$ cat src/rtl/omega8_pkg.sv
// Shared definitions for the omega8 operand-fetch slice: default widths
// and the fetch FSM state encoding.
package omega8_pkg;

    localparam int DATA_W   = 8;
    localparam int ADDR_W   = 3;
    localparam int NUM_REGS = 8;

    typedef enum logic [1:0] {
        ST_IDLE  = 2'd0,
        ST_CHECK = 2'd1,
        ST_DATA  = 2'd2,
        ST_VALID = 2'd3
    } fetch_state_e;

endpackage

$ cat src/rtl/omega8_scoreboard.sv
// Pending-write scoreboard: one bit per register, set at handoff of a writing
// instruction, cleared by writeback; three combinational lookup ports.
module omega8_scoreboard
    import omega8_pkg::*;
#(
    parameter int ADDR_W   = omega8_pkg::ADDR_W,
    parameter int NUM_REGS = omega8_pkg::NUM_REGS
) (
    input  logic              i_clk,
    input  logic              i_rst,
    input  logic              i_set_en,
    input  logic [ADDR_W-1:0] i_set_addr,
    input  logic              i_clr_en,
    input  logic [ADDR_W-1:0] i_clr_addr,
    input  logic [ADDR_W-1:0] i_look_addr_a,
    input  logic [ADDR_W-1:0] i_look_addr_b,
    input  logic [ADDR_W-1:0] i_look_addr_c,
    output logic              o_busy_a,
    output logic              o_busy_b,
    output logic              o_busy_c
);

    logic [NUM_REGS-1:0] pending_q;

    // NOTE: pending_q is control state, not storage -- every bit must be reset
    // or a stale bit would stall the first reader forever.
    always_ff @(posedge i_clk or posedge i_rst) begin
        if (i_rst) begin
            pending_q <= '0;
        end else begin
            for (int i = 0; i < NUM_REGS; i++) begin
                // Set has priority so a same-edge writeback cannot lose a new claim.
                if (i_set_en && i_set_addr == ADDR_W'(i)) begin
                    // NOTE: non-blocking assignment keeps every flop sampling pre-edge values.
                    pending_q[i] <= 1'b1;
                end else if (i_clr_en && i_clr_addr == ADDR_W'(i)) begin
                    pending_q[i] <= 1'b0;
                end
            end
        end
    end

    always_comb begin
        // NOTE: defaults first so no path through the loop leaves an output unassigned.
        o_busy_a = 1'b0;
        o_busy_b = 1'b0;
        o_busy_c = 1'b0;
        for (int i = 0; i < NUM_REGS; i++) begin
            if (i_look_addr_a == ADDR_W'(i)) o_busy_a = pending_q[i];
            if (i_look_addr_b == ADDR_W'(i)) o_busy_b = pending_q[i];
            if (i_look_addr_c == ADDR_W'(i)) o_busy_c = pending_q[i];
        end
    end

endmodule

$ cat src/rtl/operand_fetch.sv
// Operand fetch stage: accepts an instruction, waits out RAW/WAW hazards,
// reads the register file, forwards writeback data and hands operands to execute.
module operand_fetch
    import omega8_pkg::*;
#(
    parameter int DATA_W   = omega8_pkg::DATA_W,
    parameter int ADDR_W   = omega8_pkg::ADDR_W,
    parameter int NUM_REGS = omega8_pkg::NUM_REGS
) (
    input  logic              i_clk,
    input  logic              i_rst,
    input  logic              i_instr_valid,
    output logic              o_instr_ready,
    input  logic [ADDR_W-1:0] i_rs1,
    input  logic [ADDR_W-1:0] i_rs2,
    input  logic [ADDR_W-1:0] i_rd,
    input  logic              i_wr_en,
    output logic [ADDR_W-1:0] o_rf_r_address1,
    output logic [ADDR_W-1:0] o_rf_r_address2,
    output logic              o_rf_read,
    input  logic [DATA_W-1:0] i_rf_data1,
    input  logic [DATA_W-1:0] i_rf_data2,
    output logic [ADDR_W-1:0] o_rf_w_address,
    output logic [DATA_W-1:0] o_rf_w_data,
    output logic              o_rf_write,
    output logic              o_op_valid,
    input  logic              i_op_ready,
    output logic [DATA_W-1:0] o_op_a,
    output logic [DATA_W-1:0] o_op_b,
    output logic [ADDR_W-1:0] o_op_rd,
    output logic              o_op_wr_en,
    input  logic              i_wb_valid,
    input  logic [ADDR_W-1:0] i_wb_rd,
    input  logic [DATA_W-1:0] i_wb_data
);

    fetch_state_e state_q, state_d;

    logic [ADDR_W-1:0] rs1_q, rs2_q, rd_q;
    logic              wr_en_q;
    logic              fwd1_q, fwd2_q;
    logic [DATA_W-1:0] fwd_data_q;

    logic accept, read_fire, op_load, handoff;
    logic busy_rs1, busy_rs2, busy_rd, hazard;
    logic wb_hit1, wb_hit2;

    assign hazard  = busy_rs1 | busy_rs2 | (wr_en_q & busy_rd);
    assign wb_hit1 = i_wb_valid && (i_wb_rd == rs1_q);
    assign wb_hit2 = i_wb_valid && (i_wb_rd == rs2_q);

    always_ff @(posedge i_clk or posedge i_rst) begin
        if (i_rst) state_q <= ST_IDLE;
        else       state_q <= state_d;
    end

    always_comb begin
        state_d   = state_q;
        accept    = 1'b0;
        read_fire = 1'b0;
        op_load   = 1'b0;
        handoff   = 1'b0;
        unique case (state_q)
            ST_IDLE: begin
                if (i_instr_valid) begin
                    accept  = 1'b1;
                    state_d = ST_CHECK;
                end
            end
            ST_CHECK: begin
                if (!hazard) begin
                    read_fire = 1'b1;
                    state_d   = ST_DATA;
                end
            end
            ST_DATA: begin
                op_load = 1'b1;
                state_d = ST_VALID;
            end
            ST_VALID: begin
                if (i_op_ready) begin
                    handoff = 1'b1;
                    state_d = ST_IDLE;
                end
            end
            default: state_d = ST_IDLE;
        endcase
    end

    assign o_instr_ready   = (state_q == ST_IDLE);
    assign o_op_valid      = (state_q == ST_VALID);
    assign o_rf_read       = read_fire;
    assign o_rf_r_address1 = read_fire ? rs1_q : '0;
    assign o_rf_r_address2 = read_fire ? rs2_q : '0;

    // Writeback is a pure pass-through to the register file write port.
    assign o_rf_write     = i_wb_valid;
    assign o_rf_w_address = i_wb_rd;
    assign o_rf_w_data    = i_wb_data;

    always_ff @(posedge i_clk or posedge i_rst) begin
        if (i_rst) begin
            rs1_q   <= '0;
            rs2_q   <= '0;
            rd_q    <= '0;
            wr_en_q <= 1'b0;
        end else if (accept) begin
            rs1_q   <= i_rs1;
            rs2_q   <= i_rs2;
            rd_q    <= i_rd;
            wr_en_q <= i_wr_en;
        end
    end

    // A writeback on the read edge lands after the file was sampled, so the
    // register file returns the old value; remember the bypass for DATA.
    always_ff @(posedge i_clk or posedge i_rst) begin
        if (i_rst) begin
            fwd1_q     <= 1'b0;
            fwd2_q     <= 1'b0;
            fwd_data_q <= '0;
        end else if (read_fire) begin
            fwd1_q     <= wb_hit1;
            fwd2_q     <= wb_hit2;
            fwd_data_q <= i_wb_data;
        end
    end

    // A writeback during DATA is newer than anything captured on the read edge.
    always_ff @(posedge i_clk or posedge i_rst) begin
        if (i_rst) begin
            o_op_a     <= '0;
            o_op_b     <= '0;
            o_op_rd    <= '0;
            o_op_wr_en <= 1'b0;
        end else if (op_load) begin
            o_op_a     <= wb_hit1 ? i_wb_data : (fwd1_q ? fwd_data_q : i_rf_data1);
            o_op_b     <= wb_hit2 ? i_wb_data : (fwd2_q ? fwd_data_q : i_rf_data2);
            o_op_rd    <= rd_q;
            o_op_wr_en <= wr_en_q;
        end
    end

    omega8_scoreboard #(
        .ADDR_W   (ADDR_W),
        .NUM_REGS (NUM_REGS)
    ) u_scoreboard (
        .i_clk         (i_clk),
        .i_rst         (i_rst),
        .i_set_en      (handoff & o_op_wr_en),
        .i_set_addr    (o_op_rd),
        .i_clr_en      (i_wb_valid),
        .i_clr_addr    (i_wb_rd),
        .i_look_addr_a (rs1_q),
        .i_look_addr_b (rs2_q),
        .i_look_addr_c (rd_q),
        .o_busy_a      (busy_rs1),
        .o_busy_b      (busy_rs2),
        .o_busy_c      (busy_rd)
    );

endmodule

$ cat config.mk
export PLATFORM = asap7
export DESIGN_NAME = operand_fetch
export DESIGN_NICKNAME = d
export VERILOG_FILES = /design/src/rtl/omega8_pkg.sv /design/src/rtl/omega8_scoreboard.sv /design/src/rtl/operand_fetch.sv
export SDC_FILE = /design/constraint.sdc
export NUM_CORES = 1
export LEC_CHECK = 0
export BUFFER_PORTS_ARGS = -buffer_cell BUFx4_ASAP7_75t_R
export CORE_UTILIZATION = 50
export CORNER = WC
export DETAILED_ROUTE_END_ITERATION = 10
export GPL_TIMING_DRIVEN = 0
export HOLD_SLACK_MARGIN = 8.0
export PLACE_DENSITY = 0.76
export SLEW_MARGIN = 10
export SYNTH_ARGS = -nofsm -noshare
export SYNTH_HDL_FRONTEND = slang
export SYNTH_SLANG_ARGS = --single-unit
$ cat constraint.sdc
# times in ps, capacitances in fF
create_clock -name i_clk -period 839 [get_ports i_clk]
set_clock_uncertainty 20 [all_clocks]
set_input_delay 41.95 -clock i_clk [delete_from_list [all_inputs] [get_ports i_clk]]
set_output_delay 41.95 -clock i_clk [all_outputs]
set_load 5 [all_outputs]
# Word-level counts from Yosys, hierarchy flattened

Cells that the tools add are included.

Register bits: 50
Input bits: 42
Output and inout port bits: 41
Logic and storage cells: 157

Eq/ne operators: 43
Mux-type cells: 57
Bitwise operators: 4
Reduce and logical (&&, ||, !) cells: 33

Operator list:

| cell                                                                     | number |
|---|---|
| 3-bit equality test (second input constant)                              | 20 |
| 1-bit 2-to-1 mux                                                         | 47 |
| 8-bit 2-to-1 mux                                                         | 4 |
| 3-bit by 2-bit equality test with 1-bit output (second input constant)   | 10 |
| 1-bit logical AND                                                        | 18 |
| 2-bit nonzero test                                                       | 8 |
| 3-bit by 1-bit equality test with 1-bit output (second input constant)   | 5 |
| 3-bit logical NOT                                                        | 5 |
| 2-bit one-hot mux with 4 select lines                                    | 1 |
| 3-bit equality test                                                      | 2 |
| 2-bit 2-to-1 mux                                                         | 3 |
| 3-bit 2-to-1 mux                                                         | 2 |
| 2-bit equality test (second input constant)                              | 2 |
| 2-bit inequality test (second input constant)                            | 2 |
| 3-bit AND reduction                                                      | 1 |
| 1-bit AND                                                                | 2 |
| 2-bit by 1-bit equality test with 1-bit output (second input constant)   | 1 |
| 2-bit logical NOT                                                        | 1 |
| 2-bit by 1-bit inequality test with 1-bit output (second input constant) | 1 |
| 1-bit OR                                                                 | 2 |

# Logic depth before layout (Yosys ltp)

Word-level depth: 14
Mapped depth: 9

# Hierarchy

From an unflattened synthesis, not the netlist that was laid out.

Cell total of the unflattened synthesis: 340
Area total of the unflattened synthesis: 45.606 µm²

Modules (own cells, without submodules):

| module            | times used | cells an instance | area an instance (µm²) |
|---|---|---|---|
| operand_fetch     | 1          | 244               | 35.254 |
| omega8_scoreboard | 1          | 96                | 10.352 |

# Worst setup path after synthesis

Ideal clock, no wire load.

Kind: register to output
Start: reg rs1_q[0]
End: out o_rf_r_address1[1]
Data arrival time: 473.0 ps
Path slack: 304.1 ps
Stages on the path, launching flop included: 10
Cells stage by stage: DFFASRHQNx1 -> BUFx6f -> NAND2x1 -> OA211x2 -> OA21x2 -> OR4x1 -> OR3x2 -> INVx3 -> BUFx12f -> AND2x2

Cells in the longest elaborated chain, start to end: 14
Elaborated cells on any way between the ends: 21
Those cells by class: eq/ne (7); mux (11); bitwise (2); reduce/logical (1)

RTL lines:

| element                       | line                    | RTL |
|---|---|---|
| start, declared               | operand_fetch.sv:39     | `logic [ADDR_W-1:0] rs1_q, rs2_q, rd_q;` |
| start signal, assigned        | operand_fetch.sv:108    | `rs1_q <= i_rs1;` |
| 3-bit logical NOT             | omega8_scoreboard.sv:49 | `if (i_look_addr_a == ADDR_W'(i)) o_busy_a = pending_q[i];` |
| 1-bit 2-to-1 mux (7 in a row) | omega8_scoreboard.sv:49 |  |
| 1-bit 2-to-1 mux (*)          | omega8_scoreboard.sv:49 |  |
| 1-bit OR (*) (2 in a row)     | operand_fetch.sv:48     | `assign hazard = busy_rs1 \| busy_rs2 \| (wr_en_q & busy_rd);` |
| 1-bit 2-to-1 mux (*)          | operand_fetch.sv:71     | `if (!hazard) begin` |
| 1-bit 2-to-1 mux (*)          | operand_fetch.sv:63     | `unique case (state_q)` |
| net o_rf_read                 | operand_fetch.sv:20     | `output logic o_rf_read,` |
| 3-bit 2-to-1 mux (*)          | operand_fetch.sv:93     | `assign o_rf_r_address1 = read_fire ? rs1_q : '0;` |
| end, declared                 | operand_fetch.sv:18     | `output logic [ADDR_W-1:0] o_rf_r_address1,` |

The timed path passes the listed nets; every way through them passes the cells marked *.

# Final worst setup path

Start: reg rs1_q[0]
End: out o_rf_r_address2[1]

Cells in the longest elaborated chain, start to end: 14
Elaborated cells on any way between the ends: 21
Those cells by class: eq/ne (7); mux (11); bitwise (2); reduce/logical (1)

RTL lines:

| element                       | line                    | RTL |
|---|---|---|
| 3-bit logical NOT             | omega8_scoreboard.sv:49 |  |
| 1-bit 2-to-1 mux (7 in a row) | omega8_scoreboard.sv:49 |  |
| 1-bit 2-to-1 mux (*)          | omega8_scoreboard.sv:49 |  |
| 1-bit OR (*) (2 in a row)     | operand_fetch.sv:48     |  |
| 1-bit 2-to-1 mux (*)          | operand_fetch.sv:71     |  |
| 1-bit 2-to-1 mux (*)          | operand_fetch.sv:63     |  |
| 3-bit 2-to-1 mux (*)          | operand_fetch.sv:94     | `assign o_rf_r_address2 = read_fire ? rs2_q : '0;` |
| end, declared                 | operand_fetch.sv:19     | `output logic [ADDR_W-1:0] o_rf_r_address2,` |

Mark *: on every way between the ends. The rest lies on a longest branch, timed or not.

==> flow_metrics.py <==
metrics = {
    "run_status": {
        "status": "finished clean",
    },
    "synthesis": {
        "synth.area.top_cells": "DFFASRHQNx1 42%, OA211x2 10%, INVx1 6.5%",
        "synthSimpleGateAreaFrac_pct": 16.4,
        "avgSynthCellArea_um2": 0.127,
        "synth_seq_cells": 50,
        "synth.top_cell.area_share_pct": 42.0,
        "synthAdderAreaFrac_pct": 0,
        "synthCells": 354,
        "synth_compound_area_share_pct": 25.5,
        "yosysWarningCount": 1,
        "async_flop_share_pct": 100,
        "netlist_area_um2": 45.1,
        "yosys.area.top_type": "DFFASRHQNx1",
        "ys_types": 27,
        "synth_xor_area_share_pct": 2.13,
        "synth_comb_area_leader": "compound AO/OA/AOI/OAI gates",
        "synth_ff_type": "DFFASRHQNx1",
        "synth-seq-area-share_pct": 42.0,
    },
    "routing": {
        "top_layer": "M5",
        "route.detailed.drc": 0,
        "routedWlPerCell_um": 1.72,
        "wl_m2_um": 397,
        "vias": 3786,
        "totalWireLength_um": 1030,
        "wl_m3_um": 491,
        "ant_nets": 0,
        "via_per_inst": 6.33,
        "first_pass_iters": 4,
        "m4_length_um": 90,
        "drt_iter0_markers": 71,
    },
    "clocking": {
        "ctsResizeCount": 0,
        "cts.sinks": 50,
        "cts_buffers": 5,
        "clk_pin_slew_worst_paths_ps": 76,
        "clock_path_buffers": 2,
        "clkLatencyLatePin_ps": 88,
        "cts_max_level": 2,
        "ctsRootBufferMaster": "BUFx2",
        "cts_tree": "done",
    },
    "placement": {
        "globalplace.congestion": 0.602,
        "io_buffers": 79,
        "dpl_cell_area_um2": 57.9,
        "place_hpwl_um": 818,
    },
    "floorplan": {
        "die_h_um": 11.5,
        "io_pins": 83,
        "die-area_um2": 132,
        "fp-row-count": 34,
        "start_util_pct": 52.0,
        "core_area_um2": 86.8,
        "die_x_um": 11.5,
    },
    "setup_path": {
        "cp_data_required_time_ps": 777,
        "critPathKind": "flip-flop to output port",
        "start_kind": "flip-flop",
        "arrival_ps": 639,
        "crit_fanout": 10,
        "end_kind": "output port",
    },
    "final_layout": {
        "fin_util_pct": 70.6,
        "diodes": 0,
        "drive_gt1_share_pct": 48.3,
        "nets": 571,
        "mostFrequentLayoutCell": "BUFx4",
        "final_cell_mix": "79 x BUFx4, 77 x BUFx2, 66 x INVx1",
        "finish.instance_area_um2": 61.3,
        "syn_to_final_growth_pct": 35.9,
    },
    "sta": {
        "timing.final.crit_share_pct": 83.5,
        "worst_pin_slew_ps": 96.1,
        "slew_headroom_pct": 70.0,
        "fmax_mhz": 1430,
        "finalHoldViolCount": 0,
        "setup_viol": 0,
        "drv_slew": 0,
        "tns_ps": 0,
        "layout_min_cycle_time_ps": 701,
        "rsz0062_at_grt": "false",
        "hold_ws_ps": 8.42,
    },
    "global_route": {
        "overflow": 0,
        "grt_pass1_wl_um": 1670,
        "grt_max_degree": 28,
        "grt_pass1_vias": 3504,
        "globalRouteTotalUtil_pct": 9.55,
    },
    "worst_hold_path": {
        "worstHoldPathType": "input port to flip-flop",
    },
    "power_and_ir_drop": {
        "vdd_drop_max_mv": 1.97,
        "cellPowerDensity_nw_per_um2": 6390,
        "cellLeakagePower_nw": 664,
    },
    "job": {
        "maxCapViolations": 0,
    },
}
[layout make-up]
cell class | instances | area, um2
flip-flops and latches | 50 | 19.0
tie cells | 50 | 2.19
plain buffers | 39 | 3.21
multi-input cells | 196 | 19.9
repair buffers | 119 | 11.4
clock inverters | 3 | 0.248
inverters | 68 | 3.03
clock buffers | 5 | 0.365
fillers | 493 | 25.5
well taps | 68 | 1.98
[state kept, by name (all words and copies together), names as in the netlist]
signal / flops
fwd_data_q: 8
o_op_a: 8
o_op_b: 8
u_scoreboard.pending_q: 8
o_op_rd: 3
rd_q: 3
rs1_q: 3
rs2_q: 3
state_q: 2
fwd1_q: 1
fwd2_q: 1
o_op_wr_en: 1
wr_en_q: 1
[critical path: stages, from the launching register on]
cell,delay (ps)
DFFASRHQNx1,115
BUFx6f,43
NAND2x1,15
OA211x2,59
AO21x1,35
OR4x1,70
OR3x2,72
INVx3,32
BUFx12f,35
AND2x2,29
BUFx4,41
[layer usage]
layer	vias to the layer above	GRT usage (%)
M7	-	0
M6	0	0
M5	0	3.21
M4	57	2.03
M3	254	18.5
M2	2015	23.3
M1	1460	-
[per-stage QoR]
| stage | setup WS, ps | power [mW] | cells |
|---|---|---|---|
| floorplan | 304 | 0.305 | 403 |
| detailed placement | 251 | 0.361 | 552 |
| global route | 118 | 0.407 | 598 |
| finish | 138 | 0.392 | 598 |
| global placement | 256 | 0.357 | 550 |
| CTS | 139 | 0.392 | 597 |
[cell usage after synthesis (all sizes together), types with 6 or more instances]
cell type,instances
NAND2,32
DFFASRHQN,50
AO21,31
INV,68
AND2,14
NOR2,7
XNOR2,6
OR4,13
OA211,40
AO32,6
BUF,39
OA21,24
OR3,11
[worst paths after layout]
kind,cells after the start,slack [ps],endpoint,from
worst min-delay path,4,8,rs1_q[0]$_DFFE_PP0P_,i_instr_valid
worst max register to register,9,283,fwd_data_q[0]$_DFFE_PP0P_,rs1_q[0]$_DFFE_PP0P_
worst min register to register,2,79,o_op_b[1]$_DFFE_PP0P_,o_op_b[1]$_DFFE_PP0P_
max in group asynchronous,6,706,fwd_data_q[2]$_DFFE_PP0P_,i_rst
worst max-delay path,10,138,o_rf_r_address2[1],rs1_q[0]$_DFFE_PP0P_
min in group asynchronous,5,16,rs1_q[0]$_DFFE_PP0P_,i_rst
[kinds of logic (layout without fill, tap and decap cells)]
logic type	Yosys count	in the layout
AND/OR/NAND/NOR	82	82
buffers and inverters	107	234
other	1	50
XOR/XNOR	6	6
AO/OA/AOI/OAI	108	108
flip-flops	50	50
[where the power goes]
part	internal [mW]	switching (mW)
logic	0.130	0.122
clock network	0.00639	0.0185
registers	0.0930	0.0205
[what timing repair did]
action / 4_1_cts / 5_1_grt
hold buffers: 37 / 1
endpoints found under the hold margin: 64 / 1
setup buffers: 0 / 0
Power figures use the tool's default switching activity.
